===== src/rtl/cmp_share_pkg.sv =====
// Shared types and widths for the shared-comparator arbiter.
package cmp_share_pkg;

    // Arbiter control states
    typedef enum logic [1:0] {
        IDLE = 2'd0,
        CMP  = 2'd1,
        RESP = 2'd2
    } state_e;

    // Operand width of each requester slice
    localparam int unsigned OPND_W = 4;

    // Width of each per-requester grant counter
    localparam int unsigned CNT_W = 8;

endpackage


===== src/rtl/comparator_4bit.sv =====
// Unsigned 4-bit magnitude comparator; exactly one output is high.
module comparator_4bit (
    input  logic [3:0] a_i,
    input  logic [3:0] b_i,
    output logic       gt_o,
    output logic       eq_o,
    output logic       lt_o
);

    // Pure combinational compare
    always_comb begin
        gt_o = (a_i > b_i);
        eq_o = (a_i == b_i);
        lt_o = (a_i < b_i);
    end

endmodule


===== src/rtl/cmp_share_arb.sv =====
// Round-robin arbiter sharing one 4-bit comparator among N_REQ requesters.
// Optional per-requester saturating grant counters: define CMP_SHARE_ARB_STATS_EN.
module cmp_share_arb
    import cmp_share_pkg::*;
#(
    parameter int unsigned N_REQ = 4,
    parameter int unsigned ID_W  = 2
) (
    input  logic                      clk,
    input  logic                      rst,
    input  logic [N_REQ-1:0]          req,
    input  logic [N_REQ*OPND_W-1:0]   a_in,
    input  logic [N_REQ*OPND_W-1:0]   b_in,
    output logic [N_REQ-1:0]          gnt,
    output logic                      rsp_valid,
    output logic [ID_W-1:0]           rsp_id,
    output logic                      rsp_gt,
    output logic                      rsp_eq,
    output logic                      rsp_lt,
    input  logic                      rsp_ready
`ifdef CMP_SHARE_ARB_STATS_EN
    ,
    output logic [N_REQ*CNT_W-1:0]    grant_cnt
`endif
);

    state_e              state_q, state_d;
    logic [ID_W-1:0]     last_q, last_d;
    logic [OPND_W-1:0]   op_a_q, op_a_d;
    logic [OPND_W-1:0]   op_b_q, op_b_d;
    logic [ID_W-1:0]     op_id_q, op_id_d;
    logic [N_REQ-1:0]    gnt_q, gnt_d;
    logic                rsp_valid_q, rsp_valid_d;
    logic [ID_W-1:0]     rsp_id_q, rsp_id_d;
    logic                rsp_gt_q, rsp_gt_d;
    logic                rsp_eq_q, rsp_eq_d;
    logic                rsp_lt_q, rsp_lt_d;

    logic                win_found;
    logic [ID_W-1:0]     win_idx;
    logic                grant_fire;
    logic                cmp_gt, cmp_eq, cmp_lt;

    // Round-robin pick: first active request after the last granted index
    always_comb begin
        int unsigned idx;
        win_found = 1'b0;
        win_idx   = '0;
        idx       = 0;
        for (int unsigned k = 1; k <= N_REQ; k++) begin
            idx = (int'(last_q) + k) % N_REQ;
            if (!win_found && req[idx]) begin
                win_found = 1'b1;
                win_idx   = ID_W'(idx);
            end
        end
    end

    assign grant_fire = (state_q == IDLE) && win_found;

    comparator_4bit u_cmp (
        .a_i  (op_a_q),
        .b_i  (op_b_q),
        .gt_o (cmp_gt),
        .eq_o (cmp_eq),
        .lt_o (cmp_lt)
    );

    // Next-state and datapath updates for the IDLE -> CMP -> RESP sequence
    always_comb begin
        state_d     = state_q;
        last_d      = last_q;
        op_a_d      = op_a_q;
        op_b_d      = op_b_q;
        op_id_d     = op_id_q;
        gnt_d       = '0;
        rsp_valid_d = rsp_valid_q;
        rsp_id_d    = rsp_id_q;
        rsp_gt_d    = rsp_gt_q;
        rsp_eq_d    = rsp_eq_q;
        rsp_lt_d    = rsp_lt_q;
        case (state_q)
            IDLE: begin
                if (win_found) begin
                    state_d        = CMP;
                    last_d         = win_idx;
                    op_id_d        = win_idx;
                    op_a_d         = a_in[int'(win_idx)*OPND_W +: OPND_W];
                    op_b_d         = b_in[int'(win_idx)*OPND_W +: OPND_W];
                    gnt_d[win_idx] = 1'b1;
                end
            end
            CMP: begin
                rsp_valid_d = 1'b1;
                rsp_id_d    = op_id_q;
                rsp_gt_d    = cmp_gt;
                rsp_eq_d    = cmp_eq;
                rsp_lt_d    = cmp_lt;
                state_d     = RESP;
            end
            RESP: begin
                // Response fields stay frozen; only valid drops on handshake
                if (rsp_ready) begin
                    rsp_valid_d = 1'b0;
                    state_d     = IDLE;
                end
            end
            default: state_d = IDLE;
        endcase
    end

    // State registers with synchronous reset; last_q starts at N_REQ-1 so 0 wins first
    always_ff @(posedge clk) begin
        if (rst) begin
            state_q     <= IDLE;
            last_q      <= ID_W'(N_REQ - 1);
            op_a_q      <= '0;
            op_b_q      <= '0;
            op_id_q     <= '0;
            gnt_q       <= '0;
            rsp_valid_q <= 1'b0;
            rsp_id_q    <= '0;
            rsp_gt_q    <= 1'b0;
            rsp_eq_q    <= 1'b0;
            rsp_lt_q    <= 1'b0;
        end else begin
            state_q     <= state_d;
            last_q      <= last_d;
            op_a_q      <= op_a_d;
            op_b_q      <= op_b_d;
            op_id_q     <= op_id_d;
            gnt_q       <= gnt_d;
            rsp_valid_q <= rsp_valid_d;
            rsp_id_q    <= rsp_id_d;
            rsp_gt_q    <= rsp_gt_d;
            rsp_eq_q    <= rsp_eq_d;
            rsp_lt_q    <= rsp_lt_d;
        end
    end

    assign gnt       = gnt_q;
    assign rsp_valid = rsp_valid_q;
    assign rsp_id    = rsp_id_q;
    assign rsp_gt    = rsp_gt_q;
    assign rsp_eq    = rsp_eq_q;
    assign rsp_lt    = rsp_lt_q;

`ifdef CMP_SHARE_ARB_STATS_EN
    logic [N_REQ*CNT_W-1:0] cnt_q;

    // Saturating grant counters, bumped in step with each gnt pulse
    always_ff @(posedge clk) begin
        if (rst) begin
            cnt_q <= '0;
        end else begin
            for (int i = 0; i < int'(N_REQ); i++) begin
                if (grant_fire && (int'(win_idx) == i) &&
                    (cnt_q[i*CNT_W +: CNT_W] != {CNT_W{1'b1}})) begin
                    cnt_q[i*CNT_W +: CNT_W] <= cnt_q[i*CNT_W +: CNT_W] + 1'b1;
                end
            end
        end
    end

    assign grant_cnt = cnt_q;
`else
    logic unused_grant_fire;
    assign unused_grant_fire = grant_fire;
`endif

endmodule


===== config.mk =====
export PLATFORM = asap7
export DESIGN_NAME = cmp_share_arb
export DESIGN_NICKNAME = d
export VERILOG_FILES = /design/src/rtl/cmp_share_pkg.sv /design/src/rtl/comparator_4bit.sv /design/src/rtl/cmp_share_arb.sv
export SDC_FILE = /design/constraint.sdc
export NUM_CORES = 1
export LEC_CHECK = 0
export BUFFER_PORTS_ARGS = -buffer_cell BUFx2_ASAP7_75t_R
export CAP_MARGIN = 0
export CORE_UTILIZATION = 50
export CORNER = TC
export DETAILED_ROUTE_END_ITERATION = 10
export PLACE_DENSITY = 0.79
export RECOVER_POWER = 100
export SYNTH_ARGS = -nofsm -noshare
export SYNTH_HDL_FRONTEND = slang
export SYNTH_HIERARCHICAL = 1
export SYNTH_MINIMUM_KEEP_SIZE = 0
export SYNTH_SLANG_ARGS = --single-unit

===== constraint.sdc =====
# times in ps, capacitances in fF
create_clock -name clk -period 720 [get_ports clk]
set_input_delay 36 -clock clk [delete_from_list [all_inputs] [get_ports clk]]
set_output_delay 36 -clock clk [all_outputs]
set_load 0.5 [all_outputs]

---- Yosys cells after proc, flatten, opt, wreduce, memory -nomap -nowiden ----
Cells that the tools add are included.
word-level totals
  bits in latches ......................... 0
  register bits ........................... 24
  input bits .............................. 39
  bits in writable memories ............... 0
  memories ................................ 0
  output and inout port bits .............. 10
  memory bits (read-only) ................. 0
  logic and storage cells ................. 68
cells by class
  multipliers ............................. 0
  equality and inequality tests ........... 5
  bitwise operators ....................... 2
  $add $sub $neg .......................... 4
  divide/modulo/power cells ............... 0
  reduce and logical (&&, ||, !) cells .... 13
  magnitude comparators ................... 8
  multiplexer cells ....................... 23
  shifts and indexed selects .............. 2
operators by type and width
  operator                                                                      number
  16-bit by 5-bit indexed part select with 4-bit output                         2
  2-bit by 3-bit less-than comparator with 1-bit output, second input constant  5
  2-bit two-way mux                                                             6
  1-bit two-way mux                                                             10
  1-bit binary-select mux with 2-bit select                                     4
  2-bit one-hot mux with 3 select lines                                         1
  2-bit AND reduction                                                           3
  2-bit by 1-bit adder with 2-bit output, second input constant                 2
  2-bit adder, second input constant                                            2
  4-bit == test                                                                 1
  4-bit > comparator                                                            1
  1-bit logical AND                                                             4
  4-bit less-than comparator                                                    1
  2-bit inequality test, second input constant                                  2
  1-bit logical NOT                                                             3
  3-bit OR reduction                                                            1
  1-bit demux with 2-bit select                                                 1
  2-bit by 1-bit == test with 1-bit output, second input constant               1
  2-bit == test, second input constant                                          1
  2-bit by 1-bit >= comparator with 1-bit output, second input constant         1
  2-bit logical NOT                                                             1
  1-bit NOT                                                                     2
  1-bit one-hot mux with 2 select lines                                         1
  2-bit nonzero test                                                            1

---- Longest topological paths before layout ----
Gate-level depths: netlist of the first run.
  word-level depth ........................ 17
  gate-level depth with buffers ........... 8
  mapped depth without buffers ............ 6

---- Hierarchy ----
Netlist of the first run, hierarchy kept.
by module, submodules not included
  module           area an instance (µm²)  sequential area each (µm²)  instances  cells each
  cmp_share_arb    19.843                  6.998                       1          155
  comparator_4bit  1.997                   0.000                       1          18

---- Least setup slack after synthesis of the first run ----
No wires, ideal clock.
  path kind ............................... reg-to-reg
  start ................................... register last_q[0]
  end ..................................... register op_a_q[0]
  cell stages (with the launch flop) ...... 6
  path slack .............................. 430.2 ps
  data arrival time ....................... 269.7 ps
  path through ............................ DFFHQNx1 > AOI221x1 > OAI21x1 > BUFx6f > AND2x2 > OA211x2
on the way
  cells in the longest elaborated chain, start to end .. 14
RTL lines
  item                                                                                          RTL line              text
  start: declaration                                                                            cmp_share_arb.sv:28   logic [ID_W-1:0] last_q, last_d;
  start signal: assignment                                                                      cmp_share_arb.sv:116  last_q <= ID_W'(N_REQ - 1);
  start signal: assignment                                                                      cmp_share_arb.sv:128  last_q <= last_d;
  2-bit by 1-bit adder with 2-bit output                                                        cmp_share_arb.sv:51   idx = (int'(last_q) + k) % N_REQ;
  1-bit binary-select mux with 2-bit select                                                     cmp_share_arb.sv:52   if (!win_found && req[idx]) begin
  1-bit two-way mux (implied by the code)                                                       cmp_share_arb.sv:52
  1-bit two-way mux                                                                             cmp_share_arb.sv:52
  1-bit logical NOT                                                                             cmp_share_arb.sv:52
  1-bit logical AND                                                                             cmp_share_arb.sv:52
  1-bit two-way mux                                                                             cmp_share_arb.sv:52
  1-bit logical NOT                                                                             cmp_share_arb.sv:52
  1-bit logical AND                                                                             cmp_share_arb.sv:52
  1-bit two-way mux                                                                             cmp_share_arb.sv:52
  1-bit logical NOT                                                                             cmp_share_arb.sv:52
  1-bit logical AND                                                                             cmp_share_arb.sv:52
  2-bit two-way mux or 1-bit two-way mux (tied branches)                                        cmp_share_arb.sv:52
  16-bit by 5-bit indexed part select with 4-bit output or 2-bit AND reduction (tied branches)  -
  end signal: assignment                                                                        cmp_share_arb.sv:129  op_a_q <= op_a_d;
  end: declaration                                                                              cmp_share_arb.sv:29   logic [OPND_W-1:0] op_a_q, op_a_d;
Several ways; a longest one is shown, not always the timed one. The select of a mux whose other input is x is not followed.
A chain may end at the register's enable or synchronous reset.

---- Worst setup path after layout of the first run ----
  start ................................... register last_q[0]
  end ..................................... register op_b_q[3]
on the way
  cells in the longest elaborated chain, start to end .. 14
RTL lines
  item                                                                                          RTL line              text
  2-bit by 1-bit adder with 2-bit output                                                        cmp_share_arb.sv:51
  1-bit binary-select mux with 2-bit select                                                     cmp_share_arb.sv:52
  1-bit two-way mux (implied by the code)                                                       cmp_share_arb.sv:52
  1-bit two-way mux                                                                             cmp_share_arb.sv:52
  1-bit logical NOT                                                                             cmp_share_arb.sv:52
  1-bit logical AND                                                                             cmp_share_arb.sv:52
  1-bit two-way mux                                                                             cmp_share_arb.sv:52
  1-bit logical NOT                                                                             cmp_share_arb.sv:52
  1-bit logical AND                                                                             cmp_share_arb.sv:52
  1-bit two-way mux                                                                             cmp_share_arb.sv:52
  1-bit logical NOT                                                                             cmp_share_arb.sv:52
  1-bit logical AND                                                                             cmp_share_arb.sv:52
  2-bit two-way mux or 1-bit two-way mux (tied branches)                                        cmp_share_arb.sv:52
  16-bit by 5-bit indexed part select with 4-bit output or 2-bit AND reduction (tied branches)  -
  end signal: assignment                                                                        cmp_share_arb.sv:130  op_b_q <= op_b_d;
  end: declaration                                                                              cmp_share_arb.sv:30   logic [OPND_W-1:0] op_b_q, op_b_d;
Several ways; a longest one is shown, not always the timed one. The select of a mux whose other input is x is not followed.

==> metrics list, run 1 <==
* Status: completed
* Via count of the first global-routing pass: approximately 1500
- CP delay by family, top: compound AO/OA/AOI/OAI gates
* Total gr overflow: 0
- In this run the top signal layer used is M5.
- Number of hold violations in the final report: 0
- Cell depth of the worst min-delay path: 3
- VDD sags by at most 1.04 mV.
* Half-perimeter wire length after placement: approximately 310 um
- The min-delay analysis places its worst path in the category in -> reg.
- Top cell types by occurrence after synthesis: 30 x INVx1_ASAP7_75t_R, 24 x DFFHQNx1_ASAP7_75t_R, 24 x OA211x2_ASAP7_75t_R
* Post-DR vias/cell: slightly above 6
- For this run, the number of Yosys warnings is 33.
- Dividing the final minimum period by the clock period gives 0.459.
- The worst hold path terminates at state_q[1]$_SDFFE_PP0P_.
* Unrepaired setup endpoints after global routing: false
- Post-CTS repair changed the size of 0 cells.
- Number of design rule violations left after detail routing: 0
* Total negative slack for setup checks: 0 ps
- The die is between 8 and 9 um tall.
* Arrival @ worst endpoint: between 300 and 400 ps
- CTS built an H-tree with a depth of 1.
* Max Fclk: between 3000 and 4000 MHz
- Startpoint of the worst register-to-register path: last_q[0]$_SDFFE_PP1P_
- Pwr/cell area: around 4600 nW/um^2
* Total power: 0.122 mW
* Postcts setup bufs: 0
* M2 WL: about 160 um
* DR WL/cell: approximately 1.4 um
- The floorplan step defined a core boundary enclosing roughly 42 um^2.
- First-pass GRT wire length: a little over 600 um
- Die ar.: 74.1 um^2
* Fraction of registers with async set or reset after synthesis: 0
- Share of the synthesized area in the top cell type: 0.320
- Core Util, Final: 0.619
* ANT cells: 0
* Most instantiated library cell after synthesis: INVx1_ASAP7_75t_R
- The clock net in this run drives a total of 24 sinks.
* Top flip-flop cell by instance count after synthesis: DFFHQNx1_ASAP7_75t_R
* Most area-consuming cells after synthesis: DFFHQNx1_ASAP7_75t_R 32%, OA211x2_ASAP7_75t_R 13%, AO211x2_ASAP7_75t_R 8.5%, AO21x1_ASAP7_75t_R 6.0%, INVx1_ASAP7_75t_R 6.0%
- At the pin with the least slew margin, the transition time is 143 ps.
- For this run, the slowest stage of the critical path takes 93 ps.
* Type of the worst setup path: reg -> reg
* Total Wirelength: ~370 um
- FF+latch count, synth: 24
- Layout net count: 256
- In this run the tool buffered the top-level ports with 48 buffer cells.
- Total clock buffers created by CTS: 3
- Length in cells of the worst reg-to-reg path: 4
* Average instance area after synthesis: 0.126 um^2
- Compared with the post-synthesis result, the final layout area differs by 20.0%.
- In the detailed route, the total length drawn on M4 is roughly 44 um.
* Antenna Nets Post-Route: 0
- Buffers inserted to repair hold after CTS numbered 1.
- The floorplan has 24 rows.
* Clock network latency to the later pin of the worst-skew pair: approximately 50 ps
* Layout cell share with drive strength beyond 1: 0.546
* Clock period minus final worst setup slack: 331 ps
- The cell count after synthesis came out at 173.
* Finish-stage setup viols: 0
- STA classifies the critical path startpoint as a flip-flop.
- Number of DRC markers in iteration 0: 31
- Number of max-slew violations in the final report: 0
- The congestion estimate from routability-driven global placement came to between 0.5 and 0.6.
* Filler cell count: 244
- Headroom to the max-slew limit came out at 0.553.
* Register area share after synthesis: 0.320
* Reported leakage power: roughly 21 nW
- DR vias: roughly 1600
- Number of different library cells in the post-synthesis netlist: 30
- Chip width: ~8.6 um
- The largest total area in the synthesized netlist belongs to DFFHQNx1_ASAP7_75t_R.
- Area of all placed cells without fillers: 26.2 um^2
* Initial Util: 0.516
* CTS tree: built
* Cell Chain, Critical Path: AOI221x1 -> OAI21x1 -> AO211x2 -> OA211x2
- In this run the cell area of the synthesized design comes to roughly 22 um^2.
- Syn Nets: between 200 and 250
* Root Buffer Master: BUFx2_ASAP7_75t_R
- Count of max-cap constraint violations: 0
- Hold_sp: rsp_ready
* Worst reg2reg endpoint: op_b_q[3]$_SDFFE_PP0P_
- Worst path required time: between 700 and 800 ps
* Maximum clock path buffer count: 2
* Clock edge transition at the registers on the reported setup and hold paths: between 40 and 50 ps
- Overall track demand over capacity in global routing: 0.0622
- STA classifies the critical path endpoint as a flip-flop.
* Critical-path top delay cell: OAI21x1_ASAP7_75t_R
- Maximum number of pins on one net before global-route repair: 19
- Maximum fanout count along the critical path: 18
- Largest clock skew in the final design: 5.17 ps
- DRT Pass-1 Iters: 3
* Setup slack on the worst flop-to-flop path: 389 ps
* Count of buffering cells on the critical path with inverters included: 0
- Once placement finished, the instance area stood at 25.8 um^2.
- Wire segments on M3 add up to 152 um in the final route.
- For this design the top-level I/O count stands at 49.
[worst min-delay path: stages]
cell	delay, ps
BUFx2_ASAP7_75t_R	14
OR3x1_ASAP7_75t_R	17
AOI21x1_ASAP7_75t_R	9
[flip-flops by register name (all words and copies together) (netlist names)]
| name | flops |
|---|---|
| state_q | 2 |
| rsp_lt | 1 |
| op_a_q | 4 |
| op_b_q | 4 |
| rsp_id | 2 |
| gnt | 4 |
| rsp_eq | 1 |
| rsp_gt | 1 |
| last_q | 2 |
| op_id_q | 2 |
| rsp_valid | 1 |
[cells by family (layout without fill, tap and decap cells)]
family	after synthesis	count (layout)	synth area share
compound gates	65	65	0.375
buf+inv	42	85	0.107
simple gates	36	36	0.156
flops	24	24	0.320
fa+ha+maj	3	3	0.0180
xor+xnor	3	3	0.0234
[per-layer routing]
metal,GRT usage,vias up
M4,0.0373,12
M2,0.137,827
M1,-,680
M3,0.105,79
M7,0,-
M6,0,0
M5,0.0276,0
[layout by cell type, fill, tap and decap left out]
| cell type | count |
|---|---|
| INVx3_ASAP7_75t_R | 1 |
| INVx1_ASAP7_75t_R | 30 |
| AND2x2_ASAP7_75t_R | 10 |
| AO21x1_ASAP7_75t_R | 15 |
| AO211x2_ASAP7_75t_R | 8 |
| OR4x1_ASAP7_75t_R | 1 |
| MAJx2_ASAP7_75t_R | 3 |
| AOI211x1_ASAP7_75t_R | 1 |
| NAND3x1_ASAP7_75t_R | 1 |
| XNOR2x2_ASAP7_75t_R | 1 |
| OA211x2_ASAP7_75t_R | 24 |
| AND3x1_ASAP7_75t_R | 6 |
| OA21x2_ASAP7_75t_R | 10 |
| OR4x2_ASAP7_75t_R | 1 |
| BUFx2_ASAP7_75t_R | 52 |
| AND4x2_ASAP7_75t_R | 1 |
| AND2x4_ASAP7_75t_R | 2 |
| OAI21x1_ASAP7_75t_R | 1 |
| DFFHQNx1_ASAP7_75t_R | 24 |
| NOR2x1_ASAP7_75t_R | 5 |
| AOI221x1_ASAP7_75t_R | 2 |
| OR3x1_ASAP7_75t_R | 2 |
| AO221x2_ASAP7_75t_R | 1 |
| OR2x2_ASAP7_75t_R | 1 |
| NAND2x1_ASAP7_75t_R | 6 |
| XNOR2x1_ASAP7_75t_R | 2 |
| AO21x2_ASAP7_75t_R | 1 |
| INVx2_ASAP7_75t_R | 2 |
| AOI21x1_ASAP7_75t_R | 2 |
[worst max-delay path by stage]
stage / start / end / slack, ps / cells after the start
6_report: last_q[0]$_SDFFE_PP1P_ / op_b_q[3]$_SDFFE_PP0P_ / 389 / 4
5_1_grt: last_q[0]$_SDFFE_PP1P_ / op_a_q[2]$_SDFFE_PP0P_ / 374 / 4
4_1_cts: last_q[0]$_SDFFE_PP1P_ / op_b_q[3]$_SDFFE_PP0P_ / 392 / 4
3_5_place_dp: last_q[0]$_SDFFE_PP1P_ / op_b_q[3]$_SDFFE_PP0P_ / 398 / 4
3_3_place_gp: last_q[0]$_SDFFE_PP1P_ / op_b_q[2]$_SDFFE_PP0P_ / 401 / 4
2_1_floorplan: last_q[0]$_SDFFE_PP1P_ / op_a_q[0]$_SDFFE_PP0P_ / 430 / 5
[where the power goes]
part           total [mW]  internal [mW]  switching, mW
Sequential         0.0510         0.0480        0.00294
Clock              0.0171        0.00493         0.0122
Combinational      0.0536         0.0291         0.0245
Total               0.122         0.0820         0.0396
[final cells by class]
type | count | area, um^2 | share of cell area
Timing Repair Buffer | 49 | 3.57 | 0.136
Sequential cell | 24 | 7.00 | 0.267
Inverter | 32 | 1.43 | 0.0545
Multi-Input combinational cell | 107 | 12.5 | 0.477
Clock buffer | 3 | 0.219 | 0.00835
Tap cell | 48 | 1.40 | 0.0534
Clock inverter | 1 | 0.0729 | 0.00278
[metrics by stage]
| stage | instances | hold slack (ps) | setup WS (ps) |
|---|---|---|---|
| after floorplan | 173 | 48.8 | 430 |
| after global placement | 259 | 58.7 | 401 |
| after detailed placement | 259 | 57.9 | 398 |
| after CTS | 264 | 6.41 | 392 |
| after global routing | 264 | 5.36 | 374 |
| final | 264 | 6.86 | 389 |
Power figures use the tool's default switching activity.
==> run 2: changes to the inputs <==
Clock period 720 ps to 330 ps, I/O delays scaled along.
==> metrics list, run 2 (synthesized netlist as in run 1, its figures left out) <==
- The average wire per cell in the routed design was 1.42 um (was 1.41 um).
- Routed length on M3: 164 um (was 152 um)
- Cell Chain, Critical Path: NAND2x1 -> OA211x2 -> OAI21x1 -> BUFx2 -> AO211x2 -> OA211x2 (was AOI221x1 -> OAI21x1 -> AO211x2 -> OA211x2).
* Storage cell area: 7.00 um^2 (unchanged)
- The standard-cell row count is 24 (unchanged).
- The length of the first detailed-routing pass in iterations was 3 (unchanged).
* Final setup slack of the worst path: 28.9 ps (was 389 ps)
- Share of total power in sequential cells: 0.409 (was 0.419)
* M3 Track Usage GR: 0.125 (was 0.105)
- Total gr overflow: 0 (unchanged)
- The static power due to leakage was 21.0 nW (was 20.6 nW).
- Maximum fanout count along the critical path: 13 (was 18)
* Largest voltage drop on the vdd net: 2.22 mV (was 1.04 mV)
- Postcts setup bufs: 0 (unchanged)
* IO Count: 49 (unchanged)
- The post-detailed-route DRC marker count is 0 (unchanged).
- Layout cell share with drive strength beyond 1: 0.557 (was 0.546)
- Combined area of the multi-input logic cells: 12.5 um^2 (unchanged)
- The post-placement worst setup slack came to 49.1 ps (was 398 ps).
* Die height: 8.61 um (unchanged)
* Critical path depth: 6 (was 4)
- Status: completed (unchanged)
* Chip width: 8.61 um (unchanged)
- The cell with the biggest individual delay on the critical path was DFFHQNx1_ASAP7_75t_R (was OAI21x1_ASAP7_75t_R).
- Initial Util: 0.516 (unchanged)
- Unrepaired setup endpoints after global routing: false (unchanged)
* Cts repair resizes: 0 (unchanged)
* Internal power contribution: 0.185 mW (was 0.0820 mW)
* ANT cells: 0 (unchanged)
- Overall track demand over capacity in global routing: 0.0675 (was 0.0622)
- M4 global-route usage: 0.0351 (was 0.0373)
* CP Launch Type: flip-flop (unchanged)
- Filler cell count: 230 (was 244)
- The number of buffers and inverters on the critical path was 1 (was 0).
- The length of routed M4 wiring came to 50 um (was 44 um).
- Max Fclk: 3320 MHz (was 3020 MHz)
- Via count of the first global-routing pass: 1552 (was 1455)
- The cell count of the worst hold path came to 3 (unchanged).
* Length in cells of the worst reg-to-reg path: 6 (was 4)
- CTS tree: built (unchanged)
- The nature of the critical path endpoint is a flip-flop (unchanged).
- Combinational share of power: 0.440 (about the same)
* Maximum clock path buffer count: 2 (unchanged)
- Maximum number of pins on one net before global-route repair: 16 (was 19)
* Count of buffers inserted at the top-level ports: 48 (unchanged)
* Number of max-slew violations in the final report: 0 (unchanged)
- The detail-routed via count per cell came to 5.90 (was 6.05).
* M2 usage: 0.144 (was 0.137)
- The total of endpoints with negative setup slack in the final report came to 0 (unchanged).
- The clock slew seen by the registers of the worst setup and hold paths came to 41 ps (was 43 ps).
* Worst path required time: 368 ps (was 759 ps)
* Pwr/cell area: 10200 nW/um^2 (was 4640 nW/um^2)
- Half-perimeter wire length after placement: 320 um (was 308 um)
- Most common cell type on the critical path: OA211x2_ASAP7_75t_R
- The total via count in the routed design is 1587 (was 1598).
* Root Buffer Master: BUFx2_ASAP7_75t_R (unchanged)
- Slew at the pin closest to its max-slew limit: 88.6 ps (was 143 ps)
- The relative slew slack was 0.723 (was 0.553).
* Power dissipated by switching net loads: 0.0867 mW (was 0.0396 mW)
- The final wirelength was 381 um (was 372 um).
* CP delay by family, top: compound AO/OA/AOI/OAI gates (unchanged)
- Core area: 42.3 um^2 (unchanged)
- The kind of critical path was reg -> reg (unchanged).
- Total negative slack for setup checks: 0 ps (unchanged)
- Clock network fraction of total power: 0.151 (was 0.141)
* CTS H-Tree Depth: 1 (unchanged)
* Count of max-cap constraint violations: 0 (unchanged)
- M2 WL: 151 um (was 161 um)
* Most used routing layer: M2 (unchanged)
- Most common cell after layout, fill and taps aside: BUFx2_ASAP7_75t_R (unchanged)
- Clock period minus final worst setup slack: 301 ps (was 331 ps)
- Proportion of total power due to net switching: 0.319 (was 0.326)
- Largest clock skew in the final design: 5.00 ps (was 5.17 ps)
- The total clock buffers created by CTS is 3 (unchanged).
* Clock network latency to the later pin of the worst-skew pair: 50 ps (about the same)
- Arrival @ worst endpoint: 339 ps (was 369 ps)
- The ratio of final minimum period to clock period is 0.912 (was 0.459).
* Layout net count: 261 (was 256)
* Total power: 0.271 mW (was 0.122 mW)
- Commonest cells after routing, fill and taps aside: 57 x BUFx2_ASAP7_75t_R, 30 x INVx1_ASAP7_75t_R, 24 x OA211x2_ASAP7_75t_R, 24 x DFFHQNx1_ASAP7_75t_R, 15 x AO21x1_ASAP7_75t_R (was 52 x BUFx2_ASAP7_75t_R, 30 x INVx1_ASAP7_75t_R, 24 x OA211x2_ASAP7_75t_R, 24 x DFFHQNx1_ASAP7_75t_R, 15 x AO21x1_ASAP7_75t_R).
- The last weighted congestion value of the routability-driven placer is 0.515 (was 0.512).
- The clock net sink count came to 24 (unchanged).
* Hold-fix buffer count after cts: 4 (was 1)
- The class of the tightest hold or removal check was in -> reg (unchanged).
- The signed area change from the synthesized netlist to the final layout came to 21.8% (was 20.0%).
* Antenna Nets Post-Route: 0 (unchanged)
- The area enclosed by the die boundary is 74.1 um^2 (unchanged).
* Worst stage delay on the critical path: 82 ps (was 93 ps)
- The number of hold violations in the final report came to 0 (unchanged).
* First-pass GRT wire length: 666 um (was 619 um)
- The number of violations reported at the end of detailed-routing iteration 0 was 17 (was 31).
## run 2: cell count changes in the layout (fill, tap and decap cells not counted), sizes merged
cell	delta
BUF	+6
INV	-1
## run 2: worst paths after layout
check	from	end	slack, ps
hold / removal	rst	state_q[0]$_SDFFE_PP0P_	4
setup reg to reg	last_q[0]$_SDFFE_PP1P_	op_b_q[3]$_SDFFE_PP0P_	29
setup / recovery	last_q[0]$_SDFFE_PP1P_	op_b_q[3]$_SDFFE_PP0P_	29
hold reg to reg	rsp_valid$_SDFFE_PP0P_	rsp_valid$_SDFFE_PP0P_	57
## run 2: power by group through the flow
stage	sequential [mW]	combinational [mW]	clock (mW)
after global placement	0.115	0.120	0
after CTS	0.111	0.122	0.0416
after detailed placement	0.115	0.120	0
after floorplan	0.114	0.105	0
final	0.111	0.120	0.0409
after global routing	0.112	0.126	0.0443
## run 2: layout make-up
| class | instances | area share |
|---|---|---|
| Sequential cell | 24 | 0.263 |
| Inverter | 32 | 0.0537 |
| Timing Repair Buffer | 54 | 0.148 |
| Tap cell | 48 | 0.0526 |
| Multi-Input combinational cell | 107 | 0.470 |
| Clock buffer | 4 | 0.0126 |
## run 2: metrics by stage
step / util / instances / hold WS [ps] / cell area [um^2]
global placement: 0.616 / 261 / 40.1 / 26.1
CTS: 0.631 / 269 / 2.11 / 26.7
global route: 0.628 / 269 / 2.94 / 26.6
floorplan: - / 173 / 29.3 / 21.8
detailed placement: 0.616 / 261 / 40.9 / 26.1
finish: 0.628 / 269 / 3.54 / 26.6
## run 2: worst reg2reg max path, stage by stage (launching register included)
cell,delay [ps]
DFFHQNx1_ASAP7_75t_R,82
NAND2x1_ASAP7_75t_R,14
OA211x2_ASAP7_75t_R,50
OAI21x1_ASAP7_75t_R,36
BUFx2_ASAP7_75t_R,48
AO211x2_ASAP7_75t_R,35
OA211x2_ASAP7_75t_R,26
## run 2: layer usage
layer  share of wire  vias to the layer above
M4              0.13                       16
M7                 0                        -
M3              0.43                      100
M5             0.039                        0
M2              0.40                      780
M6                 0                        0
M1                 -                      691
